File: config.mk
export PLATFORM = ihp-sg13g2
export DESIGN_NAME = inst_fetch_ctrl
export DESIGN_NICKNAME = d
export VERILOG_FILES = /design/src/rtl/if_pkg.sv /design/src/rtl/inst_fetch_queue.sv /design/src/rtl/inst_fetch_ctrl.sv
export SDC_FILE = /design/constraint.sdc
export NUM_CORES = 1
export LEC_CHECK = 0
export BUFFER_PORTS_ARGS = -buffer_cell sg13g2_buf_1
export CORE_MARGIN = 35
export CORE_UTILIZATION = 59
export DETAILED_ROUTE_END_ITERATION = 7
export PLACE_DENSITY = 0.95
export REMOVE_ABC_BUFFERS = 1
export SYNTH_ARGS = -nofsm -noshare
export SYNTH_HDL_FRONTEND = slang
export SYNTH_SLANG_ARGS = --single-unit
File: constraint.sdc
create_clock -name clk -period 3.6 [get_ports clk]
set_clock_uncertainty 0.2 [all_clocks]
set_input_delay 0.54 -clock clk [delete_from_list [all_inputs] [get_ports clk]]
set_output_delay 0.54 -clock clk [all_outputs]
set_load 0.02 [all_outputs]
File: src/rtl/if_pkg.sv
// Shared types for the instruction fetch stage: FSM encoding, queue entry layout
// and the reset state.
package if_pkg;

    localparam int IF_AW = 32;
    localparam int IF_DW = 32;

    typedef enum logic [1:0] {
        ST_IDLE = 2'd0,
        ST_WAIT = 2'd1,
        ST_DROP = 2'd2
    } fetch_state_e;

    typedef struct packed {
        logic [IF_AW-1:0] pc;
        logic [IF_DW-1:0] inst;
    } fetch_entry_t;

    localparam fetch_state_e FETCH_RST_STATE = ST_IDLE;

endpackage

File: src/rtl/inst_fetch_queue.sv
// Small FIFO of {pc, inst} pairs between the I-cache response and decode.
// Clear wins over push and pop; the head is read combinationally from the array.
module fetch_queue #(
    parameter int DEPTH = 2,
    parameter int W     = 64,
    localparam int PW   = (DEPTH > 1) ? $clog2(DEPTH) : 1,
    localparam int CW   = $clog2(DEPTH + 1)
) (
    input  logic          clk,
    input  logic          rst_n,
    input  logic          push_i,
    input  logic [W-1:0]  push_data_i,
    input  logic          pop_i,
    input  logic          clear_i,
    output logic [CW-1:0] count_o,
    output logic          valid_o,
    output logic [W-1:0]  head_o
);

    logic [W-1:0]  mem [DEPTH];
    logic [PW-1:0] rd_ptr_q, rd_ptr_d;
    logic [PW-1:0] wr_ptr_q, wr_ptr_d;
    logic [CW-1:0] count_q, count_d;
    logic          push_ok;
    logic          pop_ok;

    assign push_ok = push_i & ~clear_i & (count_q != CW'(DEPTH));
    assign pop_ok  = pop_i & ~clear_i & (count_q != '0);

    always_comb begin
        rd_ptr_d = rd_ptr_q;
        wr_ptr_d = wr_ptr_q;
        count_d  = count_q;
        if (clear_i) begin
            rd_ptr_d = '0;
            wr_ptr_d = '0;
            count_d  = '0;
        end else begin
            // Power-of-two depth lets the pointers wrap by natural overflow.
            if (push_ok) wr_ptr_d = wr_ptr_q + PW'(1);
            if (pop_ok)  rd_ptr_d = rd_ptr_q + PW'(1);
            count_d = count_q + CW'(push_ok) - CW'(pop_ok);
        end
    end

    always_ff @(posedge clk or negedge rst_n) begin
        if (!rst_n) begin
            rd_ptr_q <= '0;
            wr_ptr_q <= '0;
            count_q  <= '0;
        end else begin
            rd_ptr_q <= rd_ptr_d;
            wr_ptr_q <= wr_ptr_d;
            count_q  <= count_d;
        end
    end

    always_ff @(posedge clk) begin
        if (push_ok) mem[wr_ptr_q] <= push_data_i;
    end

    assign count_o = count_q;
    assign valid_o = (count_q != '0);
    assign head_o  = mem[rd_ptr_q];

endmodule

File: src/rtl/inst_fetch_ctrl.sv
// Fetch controller: one outstanding I-cache request at a time, pairs each
// response with its PC and queues it for decode; flush squashes in-flight work.
module inst_fetch_ctrl
    import if_pkg::*;
#(
    parameter int DEPTH = 2,
    parameter int AW    = IF_AW,
    parameter int DW    = IF_DW
) (
    input  logic          clk,
    input  logic          rst,
    input  logic [AW-1:0] pc_i,
    input  logic          ce_i,
    input  logic          flush_i,
    output logic          stall_o,
    output logic          icache_req,
    output logic [AW-1:0] icache_addr,
    input  logic          icache_gnt,
    input  logic          icache_rvalid,
    input  logic [DW-1:0] icache_rdata,
    output logic          id_valid,
    output logic [AW-1:0] id_pc,
    output logic [DW-1:0] id_inst,
    input  logic          id_ready
);

    localparam int CW = $clog2(DEPTH + 1);

    fetch_state_e  state_q, state_d;
    logic [AW-1:0] req_pc_q, req_pc_d;
    logic [CW-1:0] q_count;
    logic [CW:0]   occupancy;
    logic          space;
    logic          can_issue;
    logic          fire;
    logic          push;
    logic          pop;
    logic [AW+DW-1:0] q_head;

    // An outstanding request already owns a slot, so it counts against space.
    assign occupancy = {1'b0, q_count} + {{CW{1'b0}}, (state_q == ST_WAIT)};
    assign space     = occupancy < (CW+1)'(DEPTH);
    assign can_issue = ce_i & ~flush_i & space &
                       ((state_q == ST_IDLE) | ((state_q == ST_WAIT) & icache_rvalid));

    // Masking with rst keeps the request low and the PC held while in reset.
    assign icache_req  = can_issue & rst;
    assign fire        = icache_req & icache_gnt;
    assign stall_o     = ~fire;
    assign icache_addr = pc_i;
    assign pop         = id_valid & id_ready;

    always_comb begin
        state_d  = state_q;
        req_pc_d = req_pc_q;
        push     = 1'b0;
        case (state_q)
            ST_IDLE: begin
                if (fire) state_d = ST_WAIT;
            end
            ST_WAIT: begin
                if (flush_i) begin
                    state_d = icache_rvalid ? ST_IDLE : ST_DROP;
                end else if (icache_rvalid) begin
                    push    = 1'b1;
                    state_d = fire ? ST_WAIT : ST_IDLE;
                end
            end
            ST_DROP: begin
                // The response owed to the squashed path is swallowed here.
                if (icache_rvalid) state_d = ST_IDLE;
            end
            default: state_d = FETCH_RST_STATE;
        endcase
        if (fire) req_pc_d = pc_i;
    end

    always_ff @(posedge clk or negedge rst) begin
        if (!rst) begin
            state_q  <= FETCH_RST_STATE;
            req_pc_q <= '0;
        end else begin
            state_q  <= state_d;
            req_pc_q <= req_pc_d;
        end
    end

    fetch_queue #(
        .DEPTH (DEPTH),
        .W     (AW + DW)
    ) u_queue (
        .clk         (clk),
        .rst_n       (rst),
        .push_i      (push),
        .push_data_i ({req_pc_q, icache_rdata}),
        .pop_i       (pop),
        .clear_i     (flush_i),
        .count_o     (q_count),
        .valid_o     (id_valid),
        .head_o      (q_head)
    );

    assign id_pc   = q_head[AW+DW-1:DW];
    assign id_inst = q_head[DW-1:0];

endmodule

==> run metrics, run 1 <==
top area cells in the synthesized netlist dfrbpq_1 (61%), mux2_1 (30%), buf_1 (2.1%), buf_16 (2.0%), buf_4 (1.1%); PD cells 332 mW/mm2; Worst Hold End u_queue.mem[0][14]; via/cell ratio 5.47; ANT nets after route 0; fin crit period 2.44 ns; initial antenna violation count 0; Placeable Area 0.0221 mm2; max cap viols 0; Worst Tran Pin Value 0.329 ns; Setup WS post-layout 1.16 ns; post-cts sizing count 0; status complete, but fails checks; Fin Hold WS 0.115 ns; Yosys top cell by area dfrbpq_1; pins over their fanout limit 1; switching share of power 18.6%; Slew HR 86.9%; WL/cell 33.1 um; Reg power frac 54.3%; DP Wirelength 21,400 um; row count 39; max-slew violations 0; Psw 1.02 mW; Worst Hold Class flip-flop to flip-flop; final RePlAce weighted congestion 0.577; reg-to-reg startpoint state_q[1]; Area growth syn-to-layout 23.6%; failing checks max-fanout violations; RR Endpoint u_queue.mem[0][9]; length of the first detailed-routing pass in iterations 4; Setup Viol. Count Final 0; largest net degree at the start of global routing 17; Post-Place Worst Slack 1.13 ns; ANT cells 0; simple-gate share of the synthesized area 1.67%; Skew-Pair Late Insertion Delay 0.38 ns; total negative setup slack 0 ns; CTS Root Buffer Type buf_8; type of origin of the critical path flip-flop; first-pass GRT wire length 39,300 um; fmax 410 MHz; # clock sinks 166; number of port buffers 169; Post-DP Area 0.0150 mm2; Die W 221 um; utilization after layout 74.7%; Final Power 5.50 mW; RSZ-0062 raised after global routing no; num tapcells 0; Worst-path clk slew 0.03 ns; Synth Cell Area 0.0134 mm2; post-synthesis xor/xnor area fraction 0.108%; clock tree buffer depth 3; Yosys warnings 1; I/O pins 170; critical path fanouts, max 8; Cell Count, Final, Fillers Out 820; final-stage net count 887; top-count cell post-synth mux2_1; largest family of logic cells by synthesized area multiplexers; beginning of the worst hold path u_queue.mem[0][14]; DRC 0; Post-CTS Setup Bufs 0; R2R depth 6; DIE AREA 0.0487 mm2; Worst EP required 2.86 ns; fin crit share 67.8%; top_reg_cell synth dfrbpq_1; Die Ht 221 um; Comb power frac 10.8%; vias in the first global route 5,063; top cell type's share of synthesized area 60.7%; GRT Total Usage 7.33%; cell area after layout 0.0166 mm2; power share of the clock group 34.9%; Compound-Gate Fraction of Synth Area 0.704%; r2r setup slk 1.60 ns; P_int 4.47 mW; Worst EP arrival 1.70 ns; Yosys reg bits 166; H-tree Lvls 5; sequential fraction of the synthesis area 60.7%; initial DRC count 258; DP Cell Count 765; DR vias 4,489; DRT Wirelength 27,200 um; TritonCTS clock tree done; Post-synth top cells mux2_1 (225), dfrbpq_1 (166), buf_1 (39), buf_4 (10), buf_16 (6); VDD IR-drop max 0.00325 V; Crit Path Class flip-flop to output port; Hold Vio Cnt, Final 0; Cells after Synth 489; leakage power 485 nW; Worst Setup SP u_queue.rd_ptr_q; Crit. End Element output port; Mean Syn Cell Area 27.4 um2; Hold-fix buffers, CTS 0; remaining global-route overflow 0; Yosys cell types 26; Num CTS Buffers 49; post-synthesis mux area share 30.5%; share of cells above drive strength 1 6.34%; worst hold stages 1; Initial Util 60.5%
## metal layers
metal   track usage (%)  wire length (um)
Metal5                0                 0
Metal4                0               266
Metal3             11.6             12000
Metal2             18.5             14900
## power groups by stage
stage	clock network, mW	registers (mW)	logic [mW]
6_report	1.92	2.99	0.594
5_1_grt	2.01	3.01	0.649
4_1_cts	1.93	2.99	0.609
3_5_place_dp	0	3.00	0.599
3_3_place_gp	0	2.99	0.581
2_1_floorplan	0	2.95	0.383
## worst max-delay path by stage
stage	slack (ns)	endpoint	cells past startpoint
6_report	1.16	id_inst[24]	5
5_1_grt	1.02	id_inst[24]	5
4_1_cts	1.12	id_inst[25]	5
3_5_place_dp	1.13	u_queue.mem[0][9]	7
3_3_place_gp	1.27	u_queue.mem[0][16]	7
2_1_floorplan	0.15	u_queue.mem[1][0]	4
## worst max-delay path, stage by stage, from the launching register on
cell and delay, ns:
dfrbpq_1 0.21, buf_1 0.21, buf_1 0.27, buf_1 0.28
mux2_1 0.22, buf_1 0.14
## cell usage in the layout (no fill, tap or decap), drive strengths merged, types with 3 or more instances in the layout
cell type,instances
a21oi,5
buf,258
dfrbpq,166
inv,10
mux2,225
nand2b,3
nand3b,3
nor2,4
o21ai,3
tiehi,128
## sequential cells by signal (all words and copies together), names as in the netlist
| name | flops |
|---|---|
| state_q | 2 |
| u_queue.mem | 128 |
| u_queue.wr_ptr_q | 1 |
| u_queue.rd_ptr_q | 1 |
| req_pc_q | 32 |
| u_queue.count_o | 2 |
## layout make-up
type,instances,area [um2]
fillers,819,5600
multi-input cells,258,4410
clock inverters,6,32.7
clock buffers,49,1500
flip-flops and latches,166,8130
repair buffers,209,1520
inverters,4,21.8
tie cells,128,929
## logic make-up after synthesis
kind of cell	Yosys count
mux	225
flops	166
buf+inv	64
simple gates	22
compound gates	10
xor+xnor	1
other cells	1
Power figures use the tool's default switching activity.
==> inputs of run 2 (changes only) <==
CORE_UTILIZATION = 55   (was 59)
PLACE_DENSITY = 0.91   (was 0.95)
clock period = 2.5 ns   (was 3.6 ns; I/O delays follow)
==> run metrics, run 2 (same netlist as run 1, synthesis figures left out) <==
GRT Total Usage 7.18%; Slew HR 89.6%; ANT cells 0; # clock sinks 166; via/cell ratio 5.42; fin crit period 2.12 ns; WL/cell 32.1 um; Final Power 7.97 mW; Skew-Pair Late Insertion Delay 0.37 ns; DRC 0; Crit path max-delay family buffers and inverters; max-slew violations 0; DR WL Metal3 12,100 um; post-cts sizing count 0; type of origin of the critical path input pin; VDD IR-drop max 0.00265 V; Worst Tran Pin Value 0.261 ns; Initial Util 56.8%; Area growth syn-to-layout 29.9%; leakage power 535 nW; Crit Path Class input pin to output port; WL Metal4 229 um; RSZ-0062 raised after global routing no; Fillers 913; Worst EP arrival 1.54 ns; clock tree buffer depth 3; pins over their fanout limit 1; TritonCTS clock tree done; failing checks max-fanout violations; CTS Root Buffer Type buf_8; number of port buffers 169; num tapcells 0; row count 40; cell area after layout 0.0174 mm2; I/O pins 170; Placeable Area 0.0236 mm2; cells along the critical path dlygate4sd3_1, buf_1, nand2b_1, a21oi_1, and3_1, inv_1, buf_1; most frequent cells in the layout mux2_1 (225), buf_1 (213), dfrbpq_1 (166); Worst Hold Class input pin to flip-flop; DRT Metal2 WL 15,700 um; Worst EP required 1.92 ns; share of cells above drive strength 1 6.39%; final RePlAce weighted congestion 0.566; PD cells 458 mW/mm2; length of the first detailed-routing pass in iterations 4; Most common cell on crit path buf_1; largest net degree at the start of global routing 17; Die W 226 um; slowest CP cell dlygate4sd3_1; fmax 472 MHz; H-tree Lvls 5; Post-DP Area 0.0151 mm2; DP Wirelength 21,100 um; Worst-path clk slew 0.03 ns; max cap viols 0; initial DRC count 230; Worst path max stage delay 0.34 ns; Die Ht 226 um; most common cell after layout, fill and taps aside mux2_1; biggest regs u_queue.mem (128), req_pc_q (32); initial antenna violation count 0; DR vias 4,745; Top reg by flops u_queue.mem; remaining global-route overflow 0; fin crit share 84.8%; flip-flop count of the largest register after layout 128; DRT Wirelength 28,100 um; Crit. End Element output port; final-stage net count 943; first-pass GRT wire length 41,300 um; critical path fanouts, max 8; top layer used by detailed routing Metal4; DIE AREA 0.0511 mm2; Hold Vio Cnt, Final 0; Buf/Inv on CP 4; vias in the first global route 5,299; status complete, but fails checks; Num CTS Buffers 49; Setup Viol. Count Final 0; ANT nets after route 0
-- run 2: final cells by class --
class                           count  area [um2]  area share [%]
Clock buffer                       49        1500            8.64
Clock inverter                      6        32.7           0.188
Inverter                            4        21.8           0.125
Multi-Input combinational cell    258        4410            25.4
Sequential cell                   166        8130            46.7
Tie cell                          128         929            5.34
Timing Repair Buffer              265        2370            13.6
-- run 2: worst paths after layout --
check	from	endpoint	slack, ns	cells after the start
setup / recovery	icache_rvalid	stall_o	0.38	7
hold / removal	pc_i[6]	req_pc_q[6]	0.02	2
setup reg to reg	state_q[1]	u_queue.mem[0][42]	0.69	7
hold reg to reg	u_queue.mem[0][52]	u_queue.mem[0][52]	0.11	1
max in group asynchronous	rst	req_pc_q[2]	1.19	4
min in group asynchronous	rst	req_pc_q[9]	0.10	1
-- run 2: metal layers --
layer / vias up / track usage, %
Metal1: 2492 / -
Metal3: 46 / 11.2
Metal5: - / 0
Metal2: 2207 / 18.2
Metal4: 0 / 0
-- run 2: report_power, final --
group,internal (mW),switching [mW]
clock,1.90,0.866
combinational,0.449,0.455
sequential,4.13,0.168
total,6.48,1.49
-- run 2: metrics by stage --
| stage | worst slack, ns | hold slack, ns | utilization [%] | TNS, ns | cells |
|---|---|---|---|---|---|
| floorplan | -0.781 | 0.0994 | - | -74.83 | 556 |
| global placement | 0.523 | 0.108 | 63.9 | 0 | 773 |
| detailed placement | 0.414 | 0.110 | 63.9 | 0 | 773 |
| CTS | 0.335 | 0.000255 | 73.6 | 0 | 873 |
| global route | 0.254 | 0.00136 | 73.8 | 0 | 876 |
| finish | 0.380 | 0.0180 | 73.8 | 0 | 876 |
-- run 2: repair_timing --
action	in CTS	in global routing
hold buffers	45	3
setup buffers	0	0
endpoints found under the hold margin	62	3
==> inputs of run 3 (changes only) <==
CORE_UTILIZATION = 49   (was 55)
PLACE_DENSITY = 0.87   (was 0.91)
clock period = 1.7 ns   (was 2.5 ns; I/O delays follow)
==> run metrics, run 3 (same netlist as run 1, synthesis figures left out) <==
Placeable Area 0.0262 mm2; DIE AREA 0.0554 mm2; GRT Total Usage 6.78%; PD cells 655 mW/mm2; num tapcells 0; switching share of power 18.8%; I/O pins 170; via/cell ratio 5.32; TritonCTS clock tree done; initial DRC count 176; fin crit period 1.66 ns; remaining global-route overflow 0; Comb power frac 11.6%; ANT cells 0; cells along the critical path dlygate4sd3_1, buf_1, nor2_2, and3_1, buf_8, inv_1, buf_2; H-tree Lvls 5; max-slew violations 0; Worst EP required 1.24 ns; Most Used Layer, Global Route Metal2; cell area after layout 0.0180 mm2; Worst Hold Class input pin to flip-flop; pins over their fanout limit 1; DP Cell Count 773; final RePlAce weighted congestion 0.565; WL/cell 31.4 um; Hold Vio Cnt, Final 0; final-stage net count 967; DRC 0; slowest CP cell dlygate4sd3_1; Slew HR 90.5%; biggest regs u_queue.mem (128), req_pc_q (32); Setup Viol. Count Final 0; leakage power 680 nW; flip-flop count of the largest register after layout 128; # clock sinks 166; Metal4 GRT Util 0%; Crit. End Element output port; Area growth syn-to-layout 34.1%; Metal2 global-route usage 17.1%; Crit Path Class input pin to output port; failing checks max-fanout violations; fin crit share 97.6%; P_int 9.56 mW; DRT Wirelength 28,300 um; DR vias 4,791; RSZ-0062 raised after global routing yes; Psw 2.21 mW; Post-Place Worst Slack 0.00725 ns; Worst path max stage delay 0.36 ns; vias in the first global route 5,361; Worst-path clk slew 0.03 ns; routing usage on Metal3 10.7%; Fillers 1,065; power share of the clock group 34.8%; largest net degree at the start of global routing 17; Die W 235 um; most common cell after layout, fill and taps aside mux2_1; Buf/Inv on CP 5; row count 42; first-pass GRT wire length 41,700 um; Setup WS post-layout 0.0404 ns; share of cells above drive strength 1 9.67%; Skew-Pair Late Insertion Delay 0.37 ns; Initial Util 51.1%; number of port buffers 169; Crit path max-delay family buffers and inverters; utilization after layout 68.5%; clock tree buffer depth 3; type of origin of the critical path input pin; fmax 603 MHz; initial antenna violation count 0; VDD IR-drop max 0.0105 V; ANT nets after route 0; Cell Count, Final, Fillers Out 900; CTS Root Buffer Type buf_8; Worst Tran Pin Value 0.239 ns; critical path fanouts, max 7; Reg power frac 53.6%; most frequent cells in the layout mux2_1 (225), buf_1 (188), dfrbpq_1 (163); DP Wirelength 20,500 um; length of the first detailed-routing pass in iterations 4; status complete, but fails checks; max cap viols 0; Worst EP arrival 1.20 ns; Die Ht 235 um; Num CTS Buffers 49; Top reg by flops u_queue.mem; Post-DP Area 0.0152 mm2
run 3: changes by cell type in the layout (fill, tap and decap cells not counted), sizes merged:
cell / change
dlygate4sd3: +22
buf: +2
run 3: cell type report:
type	count	area, um2	share of cell area (%)
flip-flops and latches	166	8140	45.3
multi-input cells	258	4420	24.6
repair buffers	289	2920	16.3
clock buffers	49	1500	8.37
tie cells	128	929	5.17
clock inverters	6	32.7	0.182
inverters	4	21.8	0.121
run 3: metrics by stage:
step	power [mW]	hold WS, ns	TNS, ns
4_1_cts	11.8	0.0269	0
3_3_place_gp	7.57	0.108	0
6_report	11.8	0.0592	0
2_1_floorplan	7.06	0.0994	-175.57
5_1_grt	12.2	0.0413	-0.0394
3_5_place_dp	7.61	0.110	0
run 3: layer usage:
layer	wire [um]	up-vias
Metal4	264	0
Metal2	15600	2217
Metal1	-	2524
Metal5	0	-
Metal3	12400	50
run 3: power groups by stage:
stage                     clock, mW  combinational, mW  sequential, mW
after global routing           4.30               1.49            6.37
after CTS                      4.11               1.37            6.31
after floorplan                   0              0.810            6.25
after global placement            0               1.24            6.33
after detailed placement          0               1.26            6.35
final                          4.09               1.36            6.31
run 3: worst reg2reg max path: cells and delay by family (launching register included):
kind                   cells  stage delay [ns]
and+or+nand+nor            2             0.29
buffers and inverters      3             0.41
AOI/OAI and AO/OA          1             0.10
DFF                        1             0.20
muxes                      1             0.19
run 3: worst paths after layout:
path / startpoint / endpoint / slack, ns / depth (start not counted)
worst max register to register: u_queue.count_o[1] / req_pc_q[16] / 0.21 / 7
worst max-delay path: flush_i / stall_o / 0.04 / 7
min in group asynchronous: rst / req_pc_q[9] / 0.18 / 2
worst min register to register: u_queue.mem[1][11] / u_queue.mem[1][11] / 0.11 / 1
worst min-delay path: icache_rvalid / u_queue.count_o[1] / 0.06 / 5
max in group asynchronous: rst / req_pc_q[0] / 0.55 / 4
run 3: timing repair:
action	4_1_cts	5_1_grt
setup endpoints to repair	19	82
pin swaps	0	2
gates resized for setup	8	4
setup buffers	0	2
hold endpoints to repair	102	0
hold buffers	71	0
